$ cat src/rtl/cci_mpf_svc_vtp_tlb_fa.sv
// Fully associative VTP TLB serving two lookup channels and one fill port.
//
// Ports:
//   clk, reset           - clock, asynchronous active-high reset
//   lookupPageVA/En[c]   - per-channel lookup request (4KB VA page index)
//   lookupRdy[c]         - channel ready; requests are never back-pressured
//   lookupValid/Miss[c]  - hit / miss strobe, 2 cycles after the request
//   lookupRspPagePA[c]   - translated 4KB PA page index (held on a miss)
//   lookupIsBigPage[c]   - hit entry is a 2MB page
//   lookupMissVA[c]      - VA that missed
//   fillEn/VA/PA/BigPage - fill request from the page table walker
//   fillRdy              - fill accepted when fillEn && fillRdy
//
// Optional build macro MPF_VTP_TLB_STATS_EN adds saturating statistics outputs
// statHits[c], statMisses[c] and statFills.
module cci_mpf_svc_vtp_tlb_fa #(
  parameter int unsigned NUM_ENTRIES = 32,
  parameter int unsigned VA_IDX_BITS = 36,
  parameter int unsigned PA_IDX_BITS = 26
) (
  input  logic                   clk,
  input  logic                   reset,
  input  logic [VA_IDX_BITS-1:0] lookupPageVA    [0:1],
  input  logic                   lookupEn        [0:1],
  output logic                   lookupRdy       [0:1],
  output logic [PA_IDX_BITS-1:0] lookupRspPagePA [0:1],
  output logic                   lookupIsBigPage [0:1],
  output logic                   lookupValid     [0:1],
  output logic                   lookupMiss      [0:1],
  output logic [VA_IDX_BITS-1:0] lookupMissVA    [0:1],
  input  logic                   fillEn,
  input  logic [VA_IDX_BITS-1:0] fillVA,
  input  logic [PA_IDX_BITS-1:0] fillPA,
  input  logic                   fillBigPage,
  output logic                   fillRdy
`ifdef MPF_VTP_TLB_STATS_EN
  ,
  output logic [31:0]            statHits        [0:1],
  output logic [31:0]            statMisses      [0:1],
  output logic [31:0]            statFills
`endif
);

  // A 2MB page covers 512 4KB pages.
  localparam int unsigned BigBits = 9;
  localparam int unsigned IdxW    = (NUM_ENTRIES > 1) ? $clog2(NUM_ENTRIES) : 1;

  // Coarse compare ignores the 4KB offset within a 2MB page.
  function automatic logic va_match(input logic [VA_IDX_BITS-1:0] a,
                                    input logic [VA_IDX_BITS-1:0] b,
                                    input logic                   coarse);
    if (coarse) return a[VA_IDX_BITS-1:BigBits] == b[VA_IDX_BITS-1:BigBits];
    return a == b;
  endfunction

  // ---------------------------------------------------------------------------
  // Entry storage
  // ---------------------------------------------------------------------------
  logic [NUM_ENTRIES-1:0] ent_valid_q, ent_valid_d;
  logic [NUM_ENTRIES-1:0] ent_big_q, ent_big_d;
  logic [VA_IDX_BITS-1:0] ent_va_q [NUM_ENTRIES];
  logic [VA_IDX_BITS-1:0] ent_va_d [NUM_ENTRIES];
  logic [PA_IDX_BITS-1:0] ent_pa_q [NUM_ENTRIES];
  logic [PA_IDX_BITS-1:0] ent_pa_d [NUM_ENTRIES];
  logic [IdxW-1:0]        victim_q, victim_d;

  // ---------------------------------------------------------------------------
  // Fill FSM
  // ---------------------------------------------------------------------------
  typedef enum logic [0:0] {StIdle, StWrite} fill_state_e;

  fill_state_e            state_q, state_d;
  logic                   fill_rdy_q, fill_rdy_d;
  logic [VA_IDX_BITS-1:0] fill_va_q, fill_va_d;
  logic [PA_IDX_BITS-1:0] fill_pa_q, fill_pa_d;
  logic                   fill_big_q, fill_big_d;
  logic                   fill_wr;

  always_comb begin
    state_d    = state_q;
    fill_rdy_d = fill_rdy_q;
    fill_va_d  = fill_va_q;
    fill_pa_d  = fill_pa_q;
    fill_big_d = fill_big_q;
    fill_wr    = 1'b0;
    unique case (state_q)
      StIdle: begin
        if (fillEn) begin
          // Store big-page VAs pre-masked so the tag compare is uniform.
          fill_va_d  = fillBigPage ? {fillVA[VA_IDX_BITS-1:BigBits], {BigBits{1'b0}}} : fillVA;
          fill_pa_d  = fillPA;
          fill_big_d = fillBigPage;
          fill_rdy_d = 1'b0;
          state_d    = StWrite;
        end
      end
      StWrite: begin
        fill_wr    = 1'b1;
        fill_rdy_d = 1'b1;
        state_d    = StIdle;
      end
      default: begin
        fill_rdy_d = 1'b1;
        state_d    = StIdle;
      end
    endcase
  end

  always_ff @(posedge clk or posedge reset) begin
    if (reset) begin
      state_q    <= StIdle;
      fill_rdy_q <= 1'b1;
      fill_va_q  <= '0;
      fill_pa_q  <= '0;
      fill_big_q <= 1'b0;
    end else begin
      state_q    <= state_d;
      fill_rdy_q <= fill_rdy_d;
      fill_va_q  <= fill_va_d;
      fill_pa_q  <= fill_pa_d;
      fill_big_q <= fill_big_d;
    end
  end

  assign fillRdy = fill_rdy_q;

  // ---------------------------------------------------------------------------
  // Fill target selection: duplicate, else lowest invalid, else victim
  // ---------------------------------------------------------------------------
  logic            dup_hit, inv_hit;
  logic [IdxW-1:0] dup_idx, inv_idx, tgt_idx;

  always_comb begin
    dup_hit = 1'b0;
    dup_idx = '0;
    inv_hit = 1'b0;
    inv_idx = '0;
    // Descending scan so the lowest matching index wins.
    for (int i = int'(NUM_ENTRIES) - 1; i >= 0; i--) begin
      if (ent_valid_q[i] && va_match(ent_va_q[i], fill_va_q, ent_big_q[i] | fill_big_q)) begin
        dup_hit = 1'b1;
        dup_idx = IdxW'(i);
      end
      if (!ent_valid_q[i]) begin
        inv_hit = 1'b1;
        inv_idx = IdxW'(i);
      end
    end
  end

  always_comb begin
    ent_valid_d = ent_valid_q;
    ent_big_d   = ent_big_q;
    ent_va_d    = ent_va_q;
    ent_pa_d    = ent_pa_q;
    victim_d    = victim_q;
    tgt_idx     = dup_hit ? dup_idx : (inv_hit ? inv_idx : victim_q);
    if (fill_wr) begin
      ent_valid_d[tgt_idx] = 1'b1;
      ent_big_d[tgt_idx]   = fill_big_q;
      ent_va_d[tgt_idx]    = fill_va_q;
      ent_pa_d[tgt_idx]    = fill_pa_q;
      // Power-of-2 depth makes the wrap implicit.
      if (!dup_hit && !inv_hit) victim_d = victim_q + IdxW'(1);
    end
  end

  always_ff @(posedge clk or posedge reset) begin
    if (reset) begin
      ent_valid_q <= '0;
      ent_big_q   <= '0;
      victim_q    <= '0;
    end else begin
      ent_valid_q <= ent_valid_d;
      ent_big_q   <= ent_big_d;
      victim_q    <= victim_d;
    end
  end

  // Payload needs no reset; valid bits gate every use.
  always_ff @(posedge clk) begin
    ent_va_q <= ent_va_d;
    ent_pa_q <= ent_pa_d;
  end

  // ---------------------------------------------------------------------------
  // Lookup pipeline: request register, then compare + response register
  // ---------------------------------------------------------------------------
  logic [1:0]             la_en_q, la_en_d;
  logic [VA_IDX_BITS-1:0] la_va_q [2];
  logic [VA_IDX_BITS-1:0] la_va_d [2];

  logic [1:0]             hit_or, big_or;
  logic [PA_IDX_BITS-1:0] pa_or [2];

  logic [1:0]             rsp_valid_q, rsp_valid_d;
  logic [1:0]             rsp_miss_q, rsp_miss_d;
  logic [1:0]             rsp_big_q, rsp_big_d;
  logic [PA_IDX_BITS-1:0] rsp_pa_q [2];
  logic [PA_IDX_BITS-1:0] rsp_pa_d [2];
  logic [VA_IDX_BITS-1:0] miss_va_q [2];
  logic [VA_IDX_BITS-1:0] miss_va_d [2];

  always_comb begin
    for (int c = 0; c < 2; c++) begin
      la_en_d[c] = lookupEn[c];
      la_va_d[c] = lookupPageVA[c];
    end
  end

  always_comb begin
    for (int c = 0; c < 2; c++) begin
      hit_or[c] = 1'b0;
      big_or[c] = 1'b0;
      pa_or[c]  = '0;
      // At most one entry matches, so OR-ing the selected entries is the mux.
      for (int e = 0; e < int'(NUM_ENTRIES); e++) begin
        if (ent_valid_q[e] && va_match(ent_va_q[e], la_va_q[c], ent_big_q[e])) begin
          hit_or[c] = 1'b1;
          big_or[c] = big_or[c] | ent_big_q[e];
          pa_or[c]  = pa_or[c] | ent_pa_q[e];
        end
      end

      rsp_valid_d[c] = la_en_q[c] & hit_or[c];
      rsp_miss_d[c]  = la_en_q[c] & ~hit_or[c];
      rsp_big_d[c]   = la_en_q[c] & hit_or[c] & big_or[c];

      rsp_pa_d[c] = rsp_pa_q[c];
      if (rsp_valid_d[c]) begin
        rsp_pa_d[c] = big_or[c] ? {pa_or[c][PA_IDX_BITS-1:BigBits], la_va_q[c][BigBits-1:0]}
                                : pa_or[c];
      end

      miss_va_d[c] = miss_va_q[c];
      if (rsp_miss_d[c]) miss_va_d[c] = la_va_q[c];
    end
  end

  always_ff @(posedge clk or posedge reset) begin
    if (reset) begin
      la_en_q     <= '0;
      rsp_valid_q <= '0;
      rsp_miss_q  <= '0;
      rsp_big_q   <= '0;
      for (int c = 0; c < 2; c++) begin
        la_va_q[c]   <= '0;
        rsp_pa_q[c]  <= '0;
        miss_va_q[c] <= '0;
      end
    end else begin
      la_en_q     <= la_en_d;
      rsp_valid_q <= rsp_valid_d;
      rsp_miss_q  <= rsp_miss_d;
      rsp_big_q   <= rsp_big_d;
      for (int c = 0; c < 2; c++) begin
        la_va_q[c]   <= la_va_d[c];
        rsp_pa_q[c]  <= rsp_pa_d[c];
        miss_va_q[c] <= miss_va_d[c];
      end
    end
  end

  always_comb begin
    for (int c = 0; c < 2; c++) begin
      lookupRdy[c]       = ~reset;
      lookupValid[c]     = rsp_valid_q[c];
      lookupMiss[c]      = rsp_miss_q[c];
      lookupIsBigPage[c] = rsp_big_q[c];
      lookupRspPagePA[c] = rsp_pa_q[c];
      lookupMissVA[c]    = miss_va_q[c];
    end
  end

`ifdef MPF_VTP_TLB_STATS_EN
  // ---------------------------------------------------------------------------
  // Saturating statistics counters
  // ---------------------------------------------------------------------------
  logic [31:0] hits_q [2];
  logic [31:0] hits_d [2];
  logic [31:0] misses_q [2];
  logic [31:0] misses_d [2];
  logic [31:0] fills_q, fills_d;

  always_comb begin
    for (int c = 0; c < 2; c++) begin
      hits_d[c]   = hits_q[c];
      misses_d[c] = misses_q[c];
      if (rsp_valid_q[c] && (hits_q[c] != '1)) hits_d[c] = hits_q[c] + 32'd1;
      if (rsp_miss_q[c] && (misses_q[c] != '1)) misses_d[c] = misses_q[c] + 32'd1;
    end
    fills_d = fills_q;
    if (fill_wr && (fills_q != '1)) fills_d = fills_q + 32'd1;
  end

  always_ff @(posedge clk or posedge reset) begin
    if (reset) begin
      fills_q <= '0;
      for (int c = 0; c < 2; c++) begin
        hits_q[c]   <= '0;
        misses_q[c] <= '0;
      end
    end else begin
      fills_q <= fills_d;
      for (int c = 0; c < 2; c++) begin
        hits_q[c]   <= hits_d[c];
        misses_q[c] <= misses_d[c];
      end
    end
  end

  always_comb begin
    for (int c = 0; c < 2; c++) begin
      statHits[c]   = hits_q[c];
      statMisses[c] = misses_q[c];
    end
    statFills = fills_q;
  end
`endif

endmodule

$ cat config.mk
export PLATFORM = ihp-sg13g2
export DESIGN_NAME = cci_mpf_svc_vtp_tlb_fa
export DESIGN_NICKNAME = d
export VERILOG_FILES = /design/src/rtl/cci_mpf_svc_vtp_tlb_fa.sv
export SDC_FILE = /design/constraint.sdc
export NUM_CORES = 2
export LEC_CHECK = 0
export BUFFER_PORTS_ARGS = -buffer_cell sg13g2_buf_1
export CORE_AREA = 18 18 837 840
export DETAILED_ROUTE_END_ITERATION = 10
export DIE_AREA = 0 0 855 858
export HOLD_SLACK_MARGIN = 0.1
export PLACE_DENSITY = 0.64
export SLEW_MARGIN = 20
export SYNTH_ARGS = -nofsm -noshare
export SYNTH_HDL_FRONTEND = slang
export SYNTH_SLANG_ARGS = --single-unit
$ cat constraint.sdc
create_clock -name clk -period 12.47 [get_ports clk]
set_clock_uncertainty 0.2 [all_clocks]
set_input_delay 0.6235 -clock clk [delete_from_list [all_inputs] [get_ports clk]]
set_output_delay 0.6235 -clock clk [all_outputs]
set_load 0.02 [all_outputs]
* Word level (Yosys, flattened, before mapping)
Cells that the tools add are included.
** Operators by class
- $add $sub $neg :: 1
- Magnitude comparators :: 4
- Eq/ne operators :: 193
- Multiplexer cells :: 595
- Bitwise logic cells :: 168
- Reductions and logical operators :: 103
** Operator list (count)
- $eq 36x36->1 :: 96
- $eq 27x27->1 :: 96
- $mux 26 :: 65
- $or 26x26->26 :: 62
- $bwmux 1152 :: 1
- $bwmux 832 :: 1
- $mux 1 :: 452
- $mux 5 :: 66
- $demux 36 s5 :: 1
- $demux 26 s5 :: 1
- $logic_and 1x1->1 :: 99
- $or 1x1->1 :: 94
- $mux 36 :: 1
- $bwmux 32 :: 1
- $or 32x32->32 :: 1
- $mux 9 :: 3
- $and 1x1->1 :: 6
- $ge 6x6->1 const B :: 1
- $lt 5x6->1 const B :: 1
- $lt 6x1->1 const B :: 1
- $not 5->6 :: 1
- $add 5x1->5 const B :: 1
- $demux 1 s5 :: 1
- $ge 5x1->1 const B :: 1
- 5 further kinds :: 11
** Storage, ports and cells
- Register bits :: 2322
- Input port bits :: 140
- Output and inout port bits :: 133

* Logic depth before layout (Yosys ltp)
- Depth after elaboration :: 68
- Depth in mapped cells :: 21
- Mapped depth without buffers :: 11

* Worst setup path before layout
No wires, ideal clock.
- Path kind :: input port to output port
- Start point :: in reset
- End point :: out lookupRdy[1] in the netlist's numbering
- Arrival time :: 6164 ps
- Required time :: 11646 ps
- Setup slack :: 5483 ps
- Cell stages on the path :: 2
- Path buffers :: 1
- Path through :: inv_1 buf_1
** RTL lines
- start: declaration :: line 22 : input logic reset,
- end: declaration :: line 25 : output logic lookupRdy [0:1],

* Final worst setup path
- Start point :: reg fill_va_q[21]
- End point :: reg ent_pa_q[144] in the netlist's numbering
** On the way
- Word-level cells in the longest chain between the ends :: 43
- Elaborated cells on any way between the ends :: 232
- Classes of those cells :: 2 x order compare; 64 x eq/ne; 132 x mux; 1 x bitwise; 33 x reduce/logical
** RTL lines
- start: declaration :: line 74 : logic [VA_IDX_BITS-1:0] fill_va_q, fill_va_d;
- start signal: assignment :: line 119 : fill_va_q <= fill_va_d;
- $eq 27x27->1 :: line 52 : if (coarse) return a[VA_IDX_BITS-1:BigBits] == b[VA_IDX_BITS-1:BigBits];
- $mux 1 :: line 52
- $mux 1 :: line 53 : return a == b;
- $logic_and 1x1->1 :: line 140 : if (ent_valid_q[i] && va_match(ent_va_q[i], fill_va_q, ent_big_q[i] | fill_big_q)) begin
- $mux 5 / $mux 1 (equally long branches) (32 in a row) :: line 140
- $mux 5 (*) :: line 157 : tgt_idx = dup_hit ? dup_idx : (inv_hit ? inv_idx : victim_q);
- $not 5->6 (implied by the code) (*) :: line 162 : ent_pa_d[tgt_idx] = fill_pa_q;
- $ge 6x6->1 (implied by the code) / $lt 6x1->1 (equally long branches) :: line 162
- $logic_and 1x1->1 (implied by the code) :: line 162
- $mux 26 (implied by the code) :: line 162
- $demux 26 s5 (*) :: line 162
- $bwmux 832 (*) :: line 162
- end signal: assignment :: line 183 : ent_pa_q <= ent_pa_d;
- end: declaration :: line 63 : logic [PA_IDX_BITS-1:0] ent_pa_q [NUM_ENTRIES];
Every way passes the cells marked *; elsewhere a longest branch is shown, timed or not. The select of a mux whose other input is x is not followed.
A chain may end at the register's enable or synchronous reset.

==> flow_metrics.py <==
metrics = {
    "setup_path": {
        "arrival_ns": 7.01,
        "rr_startpoint": "fill_va_q[21]$_DFFE_PP0P_",
        "cp-end-kind": "flip-flop",
        "cp-start-kind": "flip-flop",
        "path_class": "reg -> reg",
        "reg2reg_depth": 20,
        "critPathLaunch": "fill_va_q[21]$_DFFE_PP0P_",
        "required_ns": 12.65,
        "path_max_fanout": 8,
    },
    "final_layout": {
        "seqCellArea_mm2": 0.114,
        "fillers": 39300,
        "syn2layout_area_growth_pct": 7.15,
        "nets": 15800,
        "final_cells": 15700,
        "post-route-util_pct": 42.7,
        "multiInputGateArea_mm2": 0.125,
        "drive_above_1_share_pct": 2.82,
    },
    "outcome": {
        "violations": "max-fanout violations",
        "status": "finished with violations",
    },
    "routing": {
        "drtAntennaViolNets": 0,
        "drtIter0Drc": 12500,
        "wl_per_cell_um": 56.4,
        "firstDrtPassIters": 5,
        "drc": 0,
        "vias": 117000,
        "viasPerCell": 7.45,
        "wirelength_um": 884000,
    },
    "sta": {
        "tns_ns": 0,
        "worst_slew_pin_slew_ns": 1.43,
        "drv_slew": 0,
        "fin_hold_ws_ns": 0.0994,
        "period_share_pct": 54.8,
        "relSlewSlack_pct": 42.8,
        "setup_viol": 0,
        "fmax_mhz": 146,
        "fin_ws_ns": 5.64,
        "period_minus_slack_ns": 6.83,
        "drv_fanout": 5,
        "grt_setup_unrepaired": "false",
        "hold_violations": 0,
    },
    "clocking": {
        "cts.path.max_buffers": 4,
        "postCtsSetupRepairBufs": 0,
        "cts_tree": "done",
        "cts_buffers": 360,
        "htreeDepth": 6,
        "clk_latency_ns": 0.53,
        "cts.clk_slew.worst_paths_ns": 0.03,
        "cts-root-buf": "buf_16",
        "cts_sinks": 2322,
    },
    "grt": {
        "grtUsageTotal_pct": 14.8,
        "grt_pass1_wl_um": 1160000,
        "antenna_found_initial": 16,
        "grt_remaining_overflow": 0,
        "grt_max_degree": 17,
        "grt_pass1_vias": 111000,
    },
    "power": {
        "p_leak_nw": 25700,
        "sw_frac_of_total_pct": 24.6,
        "peakVddDrop_mv": 2.63,
        "p_switching_mw": 6.05,
        "p_comb_share_pct": 17.6,
        "power.share.sequential_pct": 53.7,
        "power_frac_clock_pct": 28.7,
        "p_int_mw": 18.5,
        "p_per_area_mw_per_mm2": 85.7,
    },
    "placed_design": {
        "hpwlAfterDp_um": 678000,
        "port_buffers": 272,
        "placed_cells": 15100,
        "place.gp.congestion": 0.606,
        "pre_cts_ws_ns": 5.90,
    },
    "min_path": {
        "min_from": "fillRdy$_DFFE_PP1P_",
        "hold_class": "reg -> reg",
        "min_delay_path_depth": 2,
    },
    "flow_run": {
        "max-cap-violations": 0,
    },
    "floorplanning": {
        "die_w_um": 855,
        "taps": 0,
        "die_h_um": 858,
        "start_util_pct": 39.8,
        "die_area_mm2": 0.734,
        "num_rows": 217,
        "io_pins": 273,
        "core_area_mm2": 0.671,
    },
    "logic_synthesis": {
        "ys_seq_area_share_pct": 42.6,
        "synth_top_area_share_pct": 42.6,
        "synth.avg_cell_area_um2": 19.3,
        "synth_common_cells": "2322 x dfrbpq_1, 2185 x mux2_1, 2039 x xnor2_1",
        "yosysUniqueCellTypes": 37,
        "ys.flop_type": "dfrbpq_1",
        "synth_warnings": 1,
        "yosys-top-cells-area": "dfrbpq_1 43%, mux2_1 15%, xnor2_1 11%",
        "synth_seq_cells": 2322,
        "synthCells": 13900,
        "netlist_area_mm2": 0.267,
        "yosysTopAreaCell": "dfrbpq_1",
        "synth.most_common_cell": "dfrbpq_1",
    },
}
layer usage:
| metal | wire length, µm | global-route usage [%] | vias up |
|---|---|---|---|
| Metal5 | 16400 | 0.584 | - |
| Metal1 | - | - | 50900 |
| Metal3 | 411000 | 25.5 | 8802 |
| Metal4 | 96300 | 2.97 | 1261 |
| Metal2 | 360000 | 30.7 | 55700 |
sequential cells by signal, indices dropped and copies added (netlist names):
signal           flops
victim_q             5
fillRdy              1
rsp_miss_q           2
fill_va_q           36
ent_pa_q           832
lookupMissVA        72
fill_big_q           1
la_en_q              2
rsp_valid_q          2
la_va_q             72
rsp_big_q            2
ent_va_q          1152
ent_valid_q         32
fill_pa_q           26
lookupRspPagePA     52
state_q              1
ent_big_q           32
power by group through the flow:
stage | sequential, mW | combinational (mW) | clock, mW
6_report | 13.2 | 4.31 | 7.05
5_1_grt | 13.3 | 4.57 | 7.24
4_1_cts | 13.1 | 4.18 | 6.96
3_5_place_dp | 13.2 | 4.13 | 0
3_3_place_gp | 13.2 | 4.09 | 0
2_1_floorplan | 12.3 | 4.15 | 0
through the flow:
stage	total power [mW]	cell area (µm²)
CTS	24.3	286000
global route	25.1	286000
global placement	17.3	266000
floorplan	16.4	282000
finish	24.5	286000
detailed placement	17.3	266000
final cells by class:
class	count	share of cell area, %
inverter	108	0.205
tie	1984	5.03
clock inverter	2	0.00633
clock buffer	389	6.16
antenna	3	0.00570
multi-input combinational	8995	43.7
timing repair buffer	1858	5.17
sequential	2322	39.7
logic make-up (layout without fill, tap and decap cells):
group	after synthesis	after routing	share of synthesized area, %
muxes	2185	2185	14.8
and+or+nand+nor	2303	2303	9.02
xor gates and xnor gates	3450	3450	18.7
AOI/OAI and AO/OA	1057	1057	4.24
buffers and inverters	2543	2357	10.6
other	1	1987	0.00272
DFF	2322	2322	42.6
path summary, 6_finish.rpt:
path                                                to  slack [ns]
max                            ent_pa_q[144]$_DFFE_PP_        5.64
min                                fillRdy$_DFFE_PP1P_         0.1
max reg2reg                    ent_pa_q[144]$_DFFE_PP_        5.64
min reg2reg                        fillRdy$_DFFE_PP1P_         0.1
max in group asynchronous  lookupMissVA[6]$_DFFE_PP0P_        8.92
min in group asynchronous    fill_va_q[19]$_DFFE_PP0P_        0.65
placed cells by master, fill, tap and decap left out, types with 30 or more instances in the layout:
cell type / instances
nor2_1: 111
or4_1: 51
nor3_1: 208
nor2b_1: 42
dlygate4sd3_1: 143
nand2_1: 129
and4_1: 50
tiehi: 1984
a21oi_1: 103
buf_1: 1700
nor4_2: 30
xor2_1: 1411
inv_1: 108
nand4_1: 940
buf_16: 389
nand3_1: 77
mux2_1: 2185
xnor2_1: 2039
nor4_1: 446
and2_1: 40
a22oi_1: 864
nand2b_1: 98
or3_1: 32
o21ai_1: 46
dfrbpq_1: 2322
worst max-delay path: stages (launching register included):
cell and delay, ns:
dfrbpq_1 0.22, buf_1 0.37, buf_1 0.42, buf_1 0.26
buf_1 0.34, buf_1 0.36, xnor2_1 0.18, nand4_1 0.15
nor4_1 0.19, and4_1 0.30, a22oi_1 0.17, and2_1 0.13
a221oi_1 0.39, o21ai_1 0.21, nand3_1 0.20, buf_1 0.21
nand4_1 0.98, buf_1 0.50, buf_1 0.35, buf_1 0.34
mux2_1 0.21
what timing repair did:
item | 4_1_cts | 5_1_grt
hold buffers | 142 | 1
hold endpoints to repair | 140 | 1
resized for setup | 0 | 0
Note: power is estimated with default switching activity, not from simulation.
